[src/rtl/mlp_seq_engine.sv]
// mlp_seq_engine: time-multiplexed N_IN -> N_HID -> 1 MLP, Q8.8, one shared MAC,
// runtime-loadable weight/bias register file, valid/ready on input and output.
module mlp_seq_engine #(
    parameter int N_IN  = 3,
    parameter int N_HID = 4,
    parameter int DW    = 16,
    parameter int FRAC  = 8,
    parameter int ACC_W = 40,
    parameter int AW    = 5
) (
    input  logic               clk,
    input  logic               rst,
    input  logic               cfg_we,
    input  logic [AW-1:0]      cfg_addr,
    input  logic [DW-1:0]      cfg_wdata,
    output logic               cfg_err,
    input  logic               in_valid,
    output logic               in_ready,
    input  logic [N_IN*DW-1:0] in_data,
    output logic               out_valid,
    input  logic               out_ready,
    output logic [DW-1:0]      out_raw,
    output logic [DW-1:0]      out_result,
    output logic               busy
);

    localparam int DEPTH = N_HID*(N_IN+1) + N_HID + 1;
    localparam int NMAX  = (N_IN > N_HID) ? N_IN : N_HID;
    localparam int CNW   = (NMAX  > 1) ? $clog2(NMAX)  : 1;
    localparam int HIW   = (N_HID > 1) ? $clog2(N_HID) : 1;
    localparam int XW    = (N_IN  > 1) ? $clog2(N_IN)  : 1;

    localparam logic [2:0] S_IDLE = 3'd0;
    localparam logic [2:0] S_HMAC = 3'd1;
    localparam logic [2:0] S_HACT = 3'd2;
    localparam logic [2:0] S_OMAC = 3'd3;
    localparam logic [2:0] S_OACT = 3'd4;
    localparam logic [2:0] S_DONE = 3'd5;

    localparam logic signed [ACC_W-1:0] SMAX = {{(ACC_W-DW+1){1'b0}}, {(DW-1){1'b1}}};
    localparam logic signed [ACC_W-1:0] SMIN = {{(ACC_W-DW+1){1'b1}}, {(DW-1){1'b0}}};
    localparam logic signed [DW:0]      ONEX = (DW+1)'(1 << FRAC);
    localparam logic signed [DW:0]      HALFX = (DW+1)'(1 << (FRAC-1));
    localparam logic [DW-1:0]           ONE  = DW'(1 << FRAC);
    localparam logic [DW-1:0]           HALF = DW'(1 << (FRAC-1));

    logic [2:0]                state;
    logic [CNW-1:0]            cnt;
    logic [HIW-1:0]            h;
    logic signed [ACC_W-1:0]   acc;
    logic signed [DW-1:0]      wmem [DEPTH];
    logic signed [DW-1:0]      hid  [N_HID];
    logic signed [DW-1:0]      x    [N_IN];
    logic [AW-1:0]             waddr;
    logic [AW-1:0]             baddr;
    logic signed [DW-1:0]      mac_a;
    logic signed [DW-1:0]      mac_b;
    logic signed [2*DW-1:0]    prod;
    logic signed [ACC_W-1:0]   prod_ext;
    logic signed [ACC_W-1:0]   bias_ext;
    logic signed [DW-1:0]      act_y;
    logic                      last_h;

    // arithmetic shift by FRAC, clamp to the signed DW range
    function automatic logic signed [DW-1:0] sat(input logic signed [ACC_W-1:0] a);
        logic signed [ACC_W-1:0] s;
        s = a >>> FRAC;
        if (s > SMAX)      s = SMAX;
        else if (s < SMIN) s = SMIN;
        return s[DW-1:0];
    endfunction

    // hard sigmoid: clamp(0.5 + x/4, 0, 1)
    function automatic logic signed [DW-1:0] act(input logic signed [DW-1:0] v);
        logic signed [DW:0] y;
        y = $signed({v[DW-1], v}) >>> 2;
        y = y + HALFX;
        if (y < 0)         y = '0;
        else if (y > ONEX) y = ONEX;
        return y[DW-1:0];
    endfunction

    assign in_ready  = (state == S_IDLE);
    assign busy      = (state != S_IDLE);
    assign out_valid = (state == S_DONE);
    assign last_h    = (h == HIW'(N_HID-1));

    // shared MAC operand selection and bias address for the next accumulation
    always_comb begin
        waddr = '0;
        baddr = '0;
        mac_b = '0;
        case (state)
            S_IDLE: baddr = AW'(N_IN);
            S_HMAC: begin
                waddr = AW'(h) * AW'(N_IN+1) + AW'(cnt);
                mac_b = x[cnt[XW-1:0]];
            end
            S_HACT: baddr = last_h ? AW'(DEPTH-1)
                                   : (AW'(h) + AW'(1)) * AW'(N_IN+1) + AW'(N_IN);
            S_OMAC: begin
                waddr = AW'(N_HID*(N_IN+1)) + AW'(cnt);
                mac_b = hid[cnt[HIW-1:0]];
            end
            default: ;
        endcase
        mac_a    = wmem[waddr];
        prod     = mac_a * mac_b;
        prod_ext = {{(ACC_W-2*DW){prod[2*DW-1]}}, prod};
        bias_ext = {{(ACC_W-DW-FRAC){wmem[baddr][DW-1]}}, wmem[baddr], {FRAC{1'b0}}};
        act_y    = act(sat(acc));
    end

    // weight/bias register file; writes only land while idle and in range
    always_ff @(posedge clk or posedge rst) begin
        if (rst) begin
            for (int unsigned k = 0; k < DEPTH; k++) wmem[k] <= '0;
            cfg_err <= 1'b0;
        end else begin
            cfg_err <= 1'b0;
            if (cfg_we) begin
                if (state == S_IDLE && {1'b0, cfg_addr} < (AW+1)'(DEPTH))
                    wmem[cfg_addr] <= cfg_wdata;
                else
                    cfg_err <= 1'b1;
            end
        end
    end

    // sequencer: hidden neurons one at a time, then the output neuron
    always_ff @(posedge clk or posedge rst) begin
        if (rst) begin
            state      <= S_IDLE;
            cnt        <= '0;
            h          <= '0;
            acc        <= '0;
            out_raw    <= '0;
            out_result <= '0;
            for (int unsigned k = 0; k < N_HID; k++) hid[k] <= '0;
            for (int unsigned k = 0; k < N_IN; k++)  x[k]   <= '0;
        end else begin
            case (state)
                S_IDLE: if (in_valid) begin
                    for (int unsigned k = 0; k < N_IN; k++) x[k] <= in_data[k*DW +: DW];
                    acc   <= bias_ext;
                    h     <= '0;
                    cnt   <= '0;
                    state <= S_HMAC;
                end
                S_HMAC: begin
                    acc <= acc + prod_ext;
                    if (cnt == CNW'(N_IN-1)) begin
                        cnt   <= '0;
                        state <= S_HACT;
                    end else begin
                        cnt <= cnt + 1'b1;
                    end
                end
                S_HACT: begin
                    hid[h] <= act_y;
                    acc    <= bias_ext;
                    if (last_h) begin
                        state <= S_OMAC;
                    end else begin
                        h     <= h + 1'b1;
                        state <= S_HMAC;
                    end
                end
                S_OMAC: begin
                    acc <= acc + prod_ext;
                    if (cnt == CNW'(N_HID-1)) begin
                        cnt   <= '0;
                        state <= S_OACT;
                    end else begin
                        cnt <= cnt + 1'b1;
                    end
                end
                S_OACT: begin
                    out_raw    <= act_y;
                    out_result <= ($unsigned(act_y) > HALF) ? ONE : '0;
                    state      <= S_DONE;
                end
                S_DONE: if (out_ready) state <= S_IDLE;
                default: state <= S_IDLE;
            endcase
        end
    end

endmodule

[config.mk]
export PLATFORM = asap7
export DESIGN_NAME = mlp_seq_engine
export DESIGN_NICKNAME = d
export VERILOG_FILES = /design/src/rtl/mlp_seq_engine.sv
export SDC_FILE = /design/constraint.sdc
export NUM_CORES = 2
export LEC_CHECK = 0
export ABC_CLOCK_PERIOD_IN_PS = 4840
export BUFFER_PORTS_ARGS = -buffer_cell BUFx4_ASAP7_75t_R
export CORE_ASPECT_RATIO = 1.75
export CORE_MARGIN = 1
export CORE_UTILIZATION = 25
export CORNER = TC
export CTS_BUF_LIST = BUFx8_ASAP7_75t_R
export DETAILED_ROUTE_END_ITERATION = 8
export PLACE_DENSITY = 0.52
export SYNTH_ARGS = -nofsm -noshare
export SYNTH_HDL_FRONTEND = slang
export SYNTH_SLANG_ARGS = --single-unit
[constraint.sdc]
# times in ps, capacitances in fF
create_clock -name clk -period 4840 [get_ports clk]
set_clock_uncertainty 20 [all_clocks]
set_input_delay 242 -clock clk [delete_from_list [all_inputs] [get_ports clk]]
set_output_delay 242 -clock clk [all_outputs]
set_load 0.5 [all_outputs]
## Yosys cells after proc, flatten, opt, wreduce, memory -nomap -nowiden

Index checks and enable logic that the tools add are counted.
W data, S select, Z words.

- Div/mod/pow operators: 0
- Magnitude comparators: 13
- Add/sub/neg operators: 8
- Reduce and logical (&&, ||, !) cells: 15
- $mul: 1
- Bitwise gates (word level): 5
- Shift-type cells: 0
- Mux-type cells: 43
- Equality and inequality tests: 13

Operators with widths:

| cell | number |
|---|---|
| $bwmux W336 | 1 |
| $mux W16 | 14 |
| $bmux W16 S5 | 2 |
| $pmux W40 S3 | 1 |
| $demux W16 S5 | 1 |
| $bmux W16 S2 | 2 |
| $bwmux W64 | 1 |
| $add A40 B32 Y40 | 1 |
| $mux W40 | 1 |
| $demux W16 S2 | 1 |
| $gt A32 B16 Y1 const B | 1 |
| $lt A32 B16 Y1 const B | 1 |
| $mul A16 B16 Y32 | 1 |
| $pmux W16 S2 | 1 |
| $pmux W5 S2 | 2 |
| $ge A6 B6 Y1 const B | 3 |
| $not A5 Y6 | 3 |
| $pmux W3 S6 | 1 |
| $gt A16 B8 Y1 const B | 1 |
| $add A14 B9 Y15 const B | 1 |
| $gt A15 B10 Y1 const B | 1 |
| $lt A15 B1 Y1 const B | 1 |
| $mux W3 | 4 |
| $mux W2 | 5 |
| 29 further kinds | 47 |

- Output and inout port bits: 36
- Bits in registers: 528
- Memories kept: 0
- Word-level logic and storage cells: 133
- Bits in latches: 0
- Memory bits (read-only): 0
- Input port bits: 74
- Bits in writable memories: 0

## Longest topological paths before layout

- Depth in word-level cells: 10
- Gate-level depth with buffers: 50
- Mapped depth without buffers: 43

## Worst setup path after synthesis

Ideal clock, no wire load.

- Kind: reg2reg
- From: reg cnt[0]
- To: reg acc[38]
- Path slack: 3215.7 ps
- Data arrival time: 1583.0 ps
- Stages on the path, launching flop included: 50
- Clock period less this slack: 1624.3 ps
- Path buffers: 10
- Data required time: 4798.7 ps
- Setup time: 21.3 ps
- Cell sequence: DFFASRHQNx1 -> BUFx3 -> BUFx3 -> BUFx3 -> BUFx2 -> BUFx2 -> BUFx2 -> BUFx2 -> BUFx2 -> BUFx2 -> AO221x1 -> OA211x2 -> AO21x1 -> OA211x2 -> AOI21x1 -> BUFx2 -> NAND2x1 -> FAx1 -> [14 not listed] -> MAJx2 -> OA21x2 -> OA222x2 -> OA222x2 -> OA21x2 -> OA211x2 -> MAJx2 -> MAJx2 -> AO21x1 -> OA211x2 -> OR3x1 -> AND3x1 -> MAJx2 -> MAJx2 -> MAJx2 -> OA21x2 -> XOR2x2 -> AO221x1

- Longest elaborated chain between the ends: 9
- Elaborated cells between the ends (all ways): 18
- Those cells by class: 3 x add/sub; 1 x mul; 12 x mux; 2 x bitwise

Ends and longest elaborated chain:

| element | line | text |
|---|---|---|
| start, declared | 48 | `logic [CNW-1:0] cnt;` |
| start signal, assigned | 156 | `cnt <= cnt + 1'b1;` |
| start signal, assigned | 175 | `cnt <= cnt + 1'b1;` |
| $add A5 B2 Y5 / $add A4 B2 Y5 (equally long branches) | 102, 96 |  |
| $pmux W5 S2 | 93 | `case (state)` |
| $not A5 Y6 (not written as such) | 107 | `mac_a = wmem[waddr];` |
| $bmux W16 S5 | 107 |  |
| $mux W16 (not written as such) (2 in series) | 107 |  |
| $mul A16 B16 Y32 (*) | 108 | `prod = mac_a * mac_b;` |
| $add A40 B32 Y40 (*) | 151, 170 |  |
| $pmux W40 S3 (*) | 142 | `case (state)` |
| end signal, assigned | 145 | `acc <= bias_ext;` |
| end signal, assigned | 151 | `acc <= acc + prod_ext;` |
| end signal, assigned | 170 | `acc <= acc + prod_ext;` |
| end, declared | 50 | `logic signed [ACC_W-1:0] acc;` |

Mark *: on every way between the ends. The rest lies on a longest branch, timed or not. The select of a mux whose other input is x is not followed.
A chain may end at the register's enable or synchronous reset.

## Final worst setup path

Ends and elaborated chain as after synthesis.

==> metrics.yaml <==
synthesis:
  synthFlopType: "DFFASRHQNx1"
  ys_ff_latch: 478
  synthesis.area_sq_um: 550
  netlist.area_leader.share: 0.330
  synthCells: 4219
  ys_types: 43
  synthSimpleGateAreaFrac: 0.207
  synth_compound_gate_area_share: 0.198
  synth.largest_area_cell: "DFFASRHQNx1"
  ys.warnings.count: 1
  avgSynthCellArea_sq_um: 0.130
  synth_xor_area_frac: 0.0530
  yosys-top-cells-area: "DFFASRHQNx1 33%, FAx1 11%, OA21x2 9.2%"
  ys_seq_area_frac: 0.330
  async_flop_share: 1.00
  synth_comb_area_leader: "simple AND/OR/NAND/NOR gates"
  synthAdderAreaFrac: 0.122
floorplanning:
  start_util: 0.251
  io_pins: 110
  die_w_um: 37.4
  fp.dieH_um: 64.0
  rows: 229
  core_sq_mm: 0.00219
  dieArea_sq_mm: 0.00240
final_layout:
  antenna_cells: 0
  area_growth_pct: 7.56
  fill_cells: 10000
  nets: 4948
  drive_gt1_frac: 0.330
sta:
  setup_viol: 0
  slew_headroom: -0.00697
  finalCriticalPeriod_ps: 1908
  hold_viol: 0
  fin_crit_sh: 0.394
  timing.fmax_mhz: 524
  rsz0062_at_grt: "no"
  drv_slew: 9
  tightest_slew_ps: 322
  fin_tns_setup_ps: 0
worst_setup_path:
  required_ps: 4896
  worstSetupEndpointType: "register"
  cp_slowest_cell: "DFFASRHQNx1"
  crit_type: "reg2reg"
  worstPathArrival_ps: 1963
  max_stage_delay_ps: 124
  r2r-start: "cnt[0]"
  path_max_fanout: 71
  path_common_cell: "MAJx2"
  r2r_slack_ps: 2932
  reg2reg_to: "acc[38]"
  startpoint_type: "register"
  ff2ff_path_depth: 45
detailed_routing:
  wirelength_mm: 16.1
  drt_iter0_drc: 788
  drcViolationCount: 0
  drt_pre_antenna_iters: 5
  vias: 38700
  drtAntennaViolNets: 0
  wire_per_inst_um: 3.11
  via_per_inst: 7.45
clocking:
  cts_buffer_depth: 3
  cts_resized: 0
  root_buffer: "BUFx8"
  clkTransAtPathRegs_ps: 17
  htreeDepth: 2
  clk_latency_ps: 99
  cts_tree: "built"
  cts_setup_buffers: 0
  ctsHoldBuffers: 0
  numCtsBuffers: 55
  clock_sinks: 478
global_routing:
  grt_pass1_vias: 35300
  grt_max_degree: 120
  gr-total-overflow: 0
  grt_pass1_wl_mm: 23.0
  grt_usage: 0.0791
worst_hold_path:
  hold_depth: 1
  hold_path_class: "reg2reg"
  min_from: "acc[7]"
  min_to: "acc[7]"
outcome:
  status: "finished with violations"
  violations: "slew limit"
place:
  gp_congestion: 0.580
  dp_hpwl_mm: 11.8
  port_buffers: 87
run:
  drv_cap: 0
[logic make-up after synthesis]
group | after synthesis
fa+ha+maj | 347
simple gates | 1289
compound gates | 1010
other cells | 2
buf+inv | 912
xor+xnor | 181
flops | 478
[synth_stat cells (18+ instances only)]
cell type	count
OA21x2	497
FAx1	296
MAJx2	51
AND4x1	18
BUFx2	315
AO21x1	215
AOI21x1	36
DFFASRHQNx1	478
AND3x1	113
OA211x2	113
XNOR2x2	111
AO221x1	68
OAI21x1	22
INVx1	581
XOR2x2	62
OR2x2	71
AND2x2	372
OR3x1	85
NAND2x1	517
NOR2x1	89
[routing by layer]
layer | vias up | GRT usage | wire, um
M7 | - | 0 | 0
M6 | 0 | 0 | 0
M3 | 1833 | 0.201 | 9700
M4 | 195 | 0.0119 | 984
M1 | 13100 | - | -
M5 | 2 | 0.0148 | 409
M2 | 23500 | 0.148 | 5040
[critical path: cells and delay by family (launching register included)]
kind	cells	cell delay (ps)
adder cells (fa/ha/maj)	12	484
buffers and inverters	5	203
AO/OA/AOI/OAI	15	503
XOR/XNOR	3	103
flip-flops	1	124
AND/OR/NAND/NOR	10	318
[sequential cells by signal, indices dropped and copies added (netlist names), 2 cells and up]
| name | cells |
|---|---|
| acc | 40 |
| cnt | 2 |
| h | 2 |
| hid | 36 |
| out_raw | 9 |
| state | 3 |
| wmem | 336 |
| x | 48 |
[placed cells by master, fill, tap and decap left out, types with 51 or more instances in the layout]
| cell | n |
|---|---|
| INVx1 | 598 |
| NAND2x1 | 517 |
| OA21x2 | 497 |
| DFFASRHQNx1 | 478 |
| TIEHIx1 | 478 |
| AND2x2 | 372 |
| FAx1 | 296 |
| AO21x1 | 215 |
| AND3x1 | 113 |
| OA211x2 | 113 |
| XNOR2x2 | 111 |
| NOR2x1 | 89 |
| BUFx4 | 87 |
| OR3x1 | 85 |
| OR2x2 | 71 |
| BUFx8 | 69 |
| AO221x1 | 68 |
| XOR2x2 | 62 |
| MAJx2 | 51 |
[stage by stage]
stage	setup WS, ps	util	area (sq um)	hold slack (ps)	std cells
floorplan	3216	-	572	35.8	4717
global placement	2998	0.264	577	37.6	5093
detailed placement	2993	0.264	577	38.2	5093
CTS	2986	0.270	591	38.0	5190
global route	2899	0.270	591	38.9	5191
finish	2932	0.270	591	38.2	5191
[final cells by class]
cell class | instances | area (sq um) | share of cell area
clock inverter | 28 | 1.79 | 0.00303
inverter | 585 | 25.7 | 0.0435
sequential | 478 | 181 | 0.306
tie | 500 | 21.9 | 0.0370
multi-input combinational | 2827 | 319 | 0.539
clock buffer | 69 | 12.1 | 0.0204
tap | 573 | 16.7 | 0.0283
timing repair buffer | 131 | 13.3 | 0.0225
[how the worst max path moves through the flow]
stage | from | end | slack (ps) | depth (start not counted)
6_report | cnt[0] | acc[38] | 2932 | 45
5_1_grt | cnt[0] | acc[38] | 2899 | 45
4_1_cts | cnt[0] | acc[38] | 2986 | 45
3_5_place_dp | cnt[0] | acc[38] | 2993 | 45
3_3_place_gp | cnt[0] | acc[38] | 2998 | 45
2_1_floorplan | cnt[0] | acc[38] | 3216 | 49
Power is left out: the tool's default activity adds up to more than one toggle a clock period on the data nets, which glitch-free logic cannot reach.
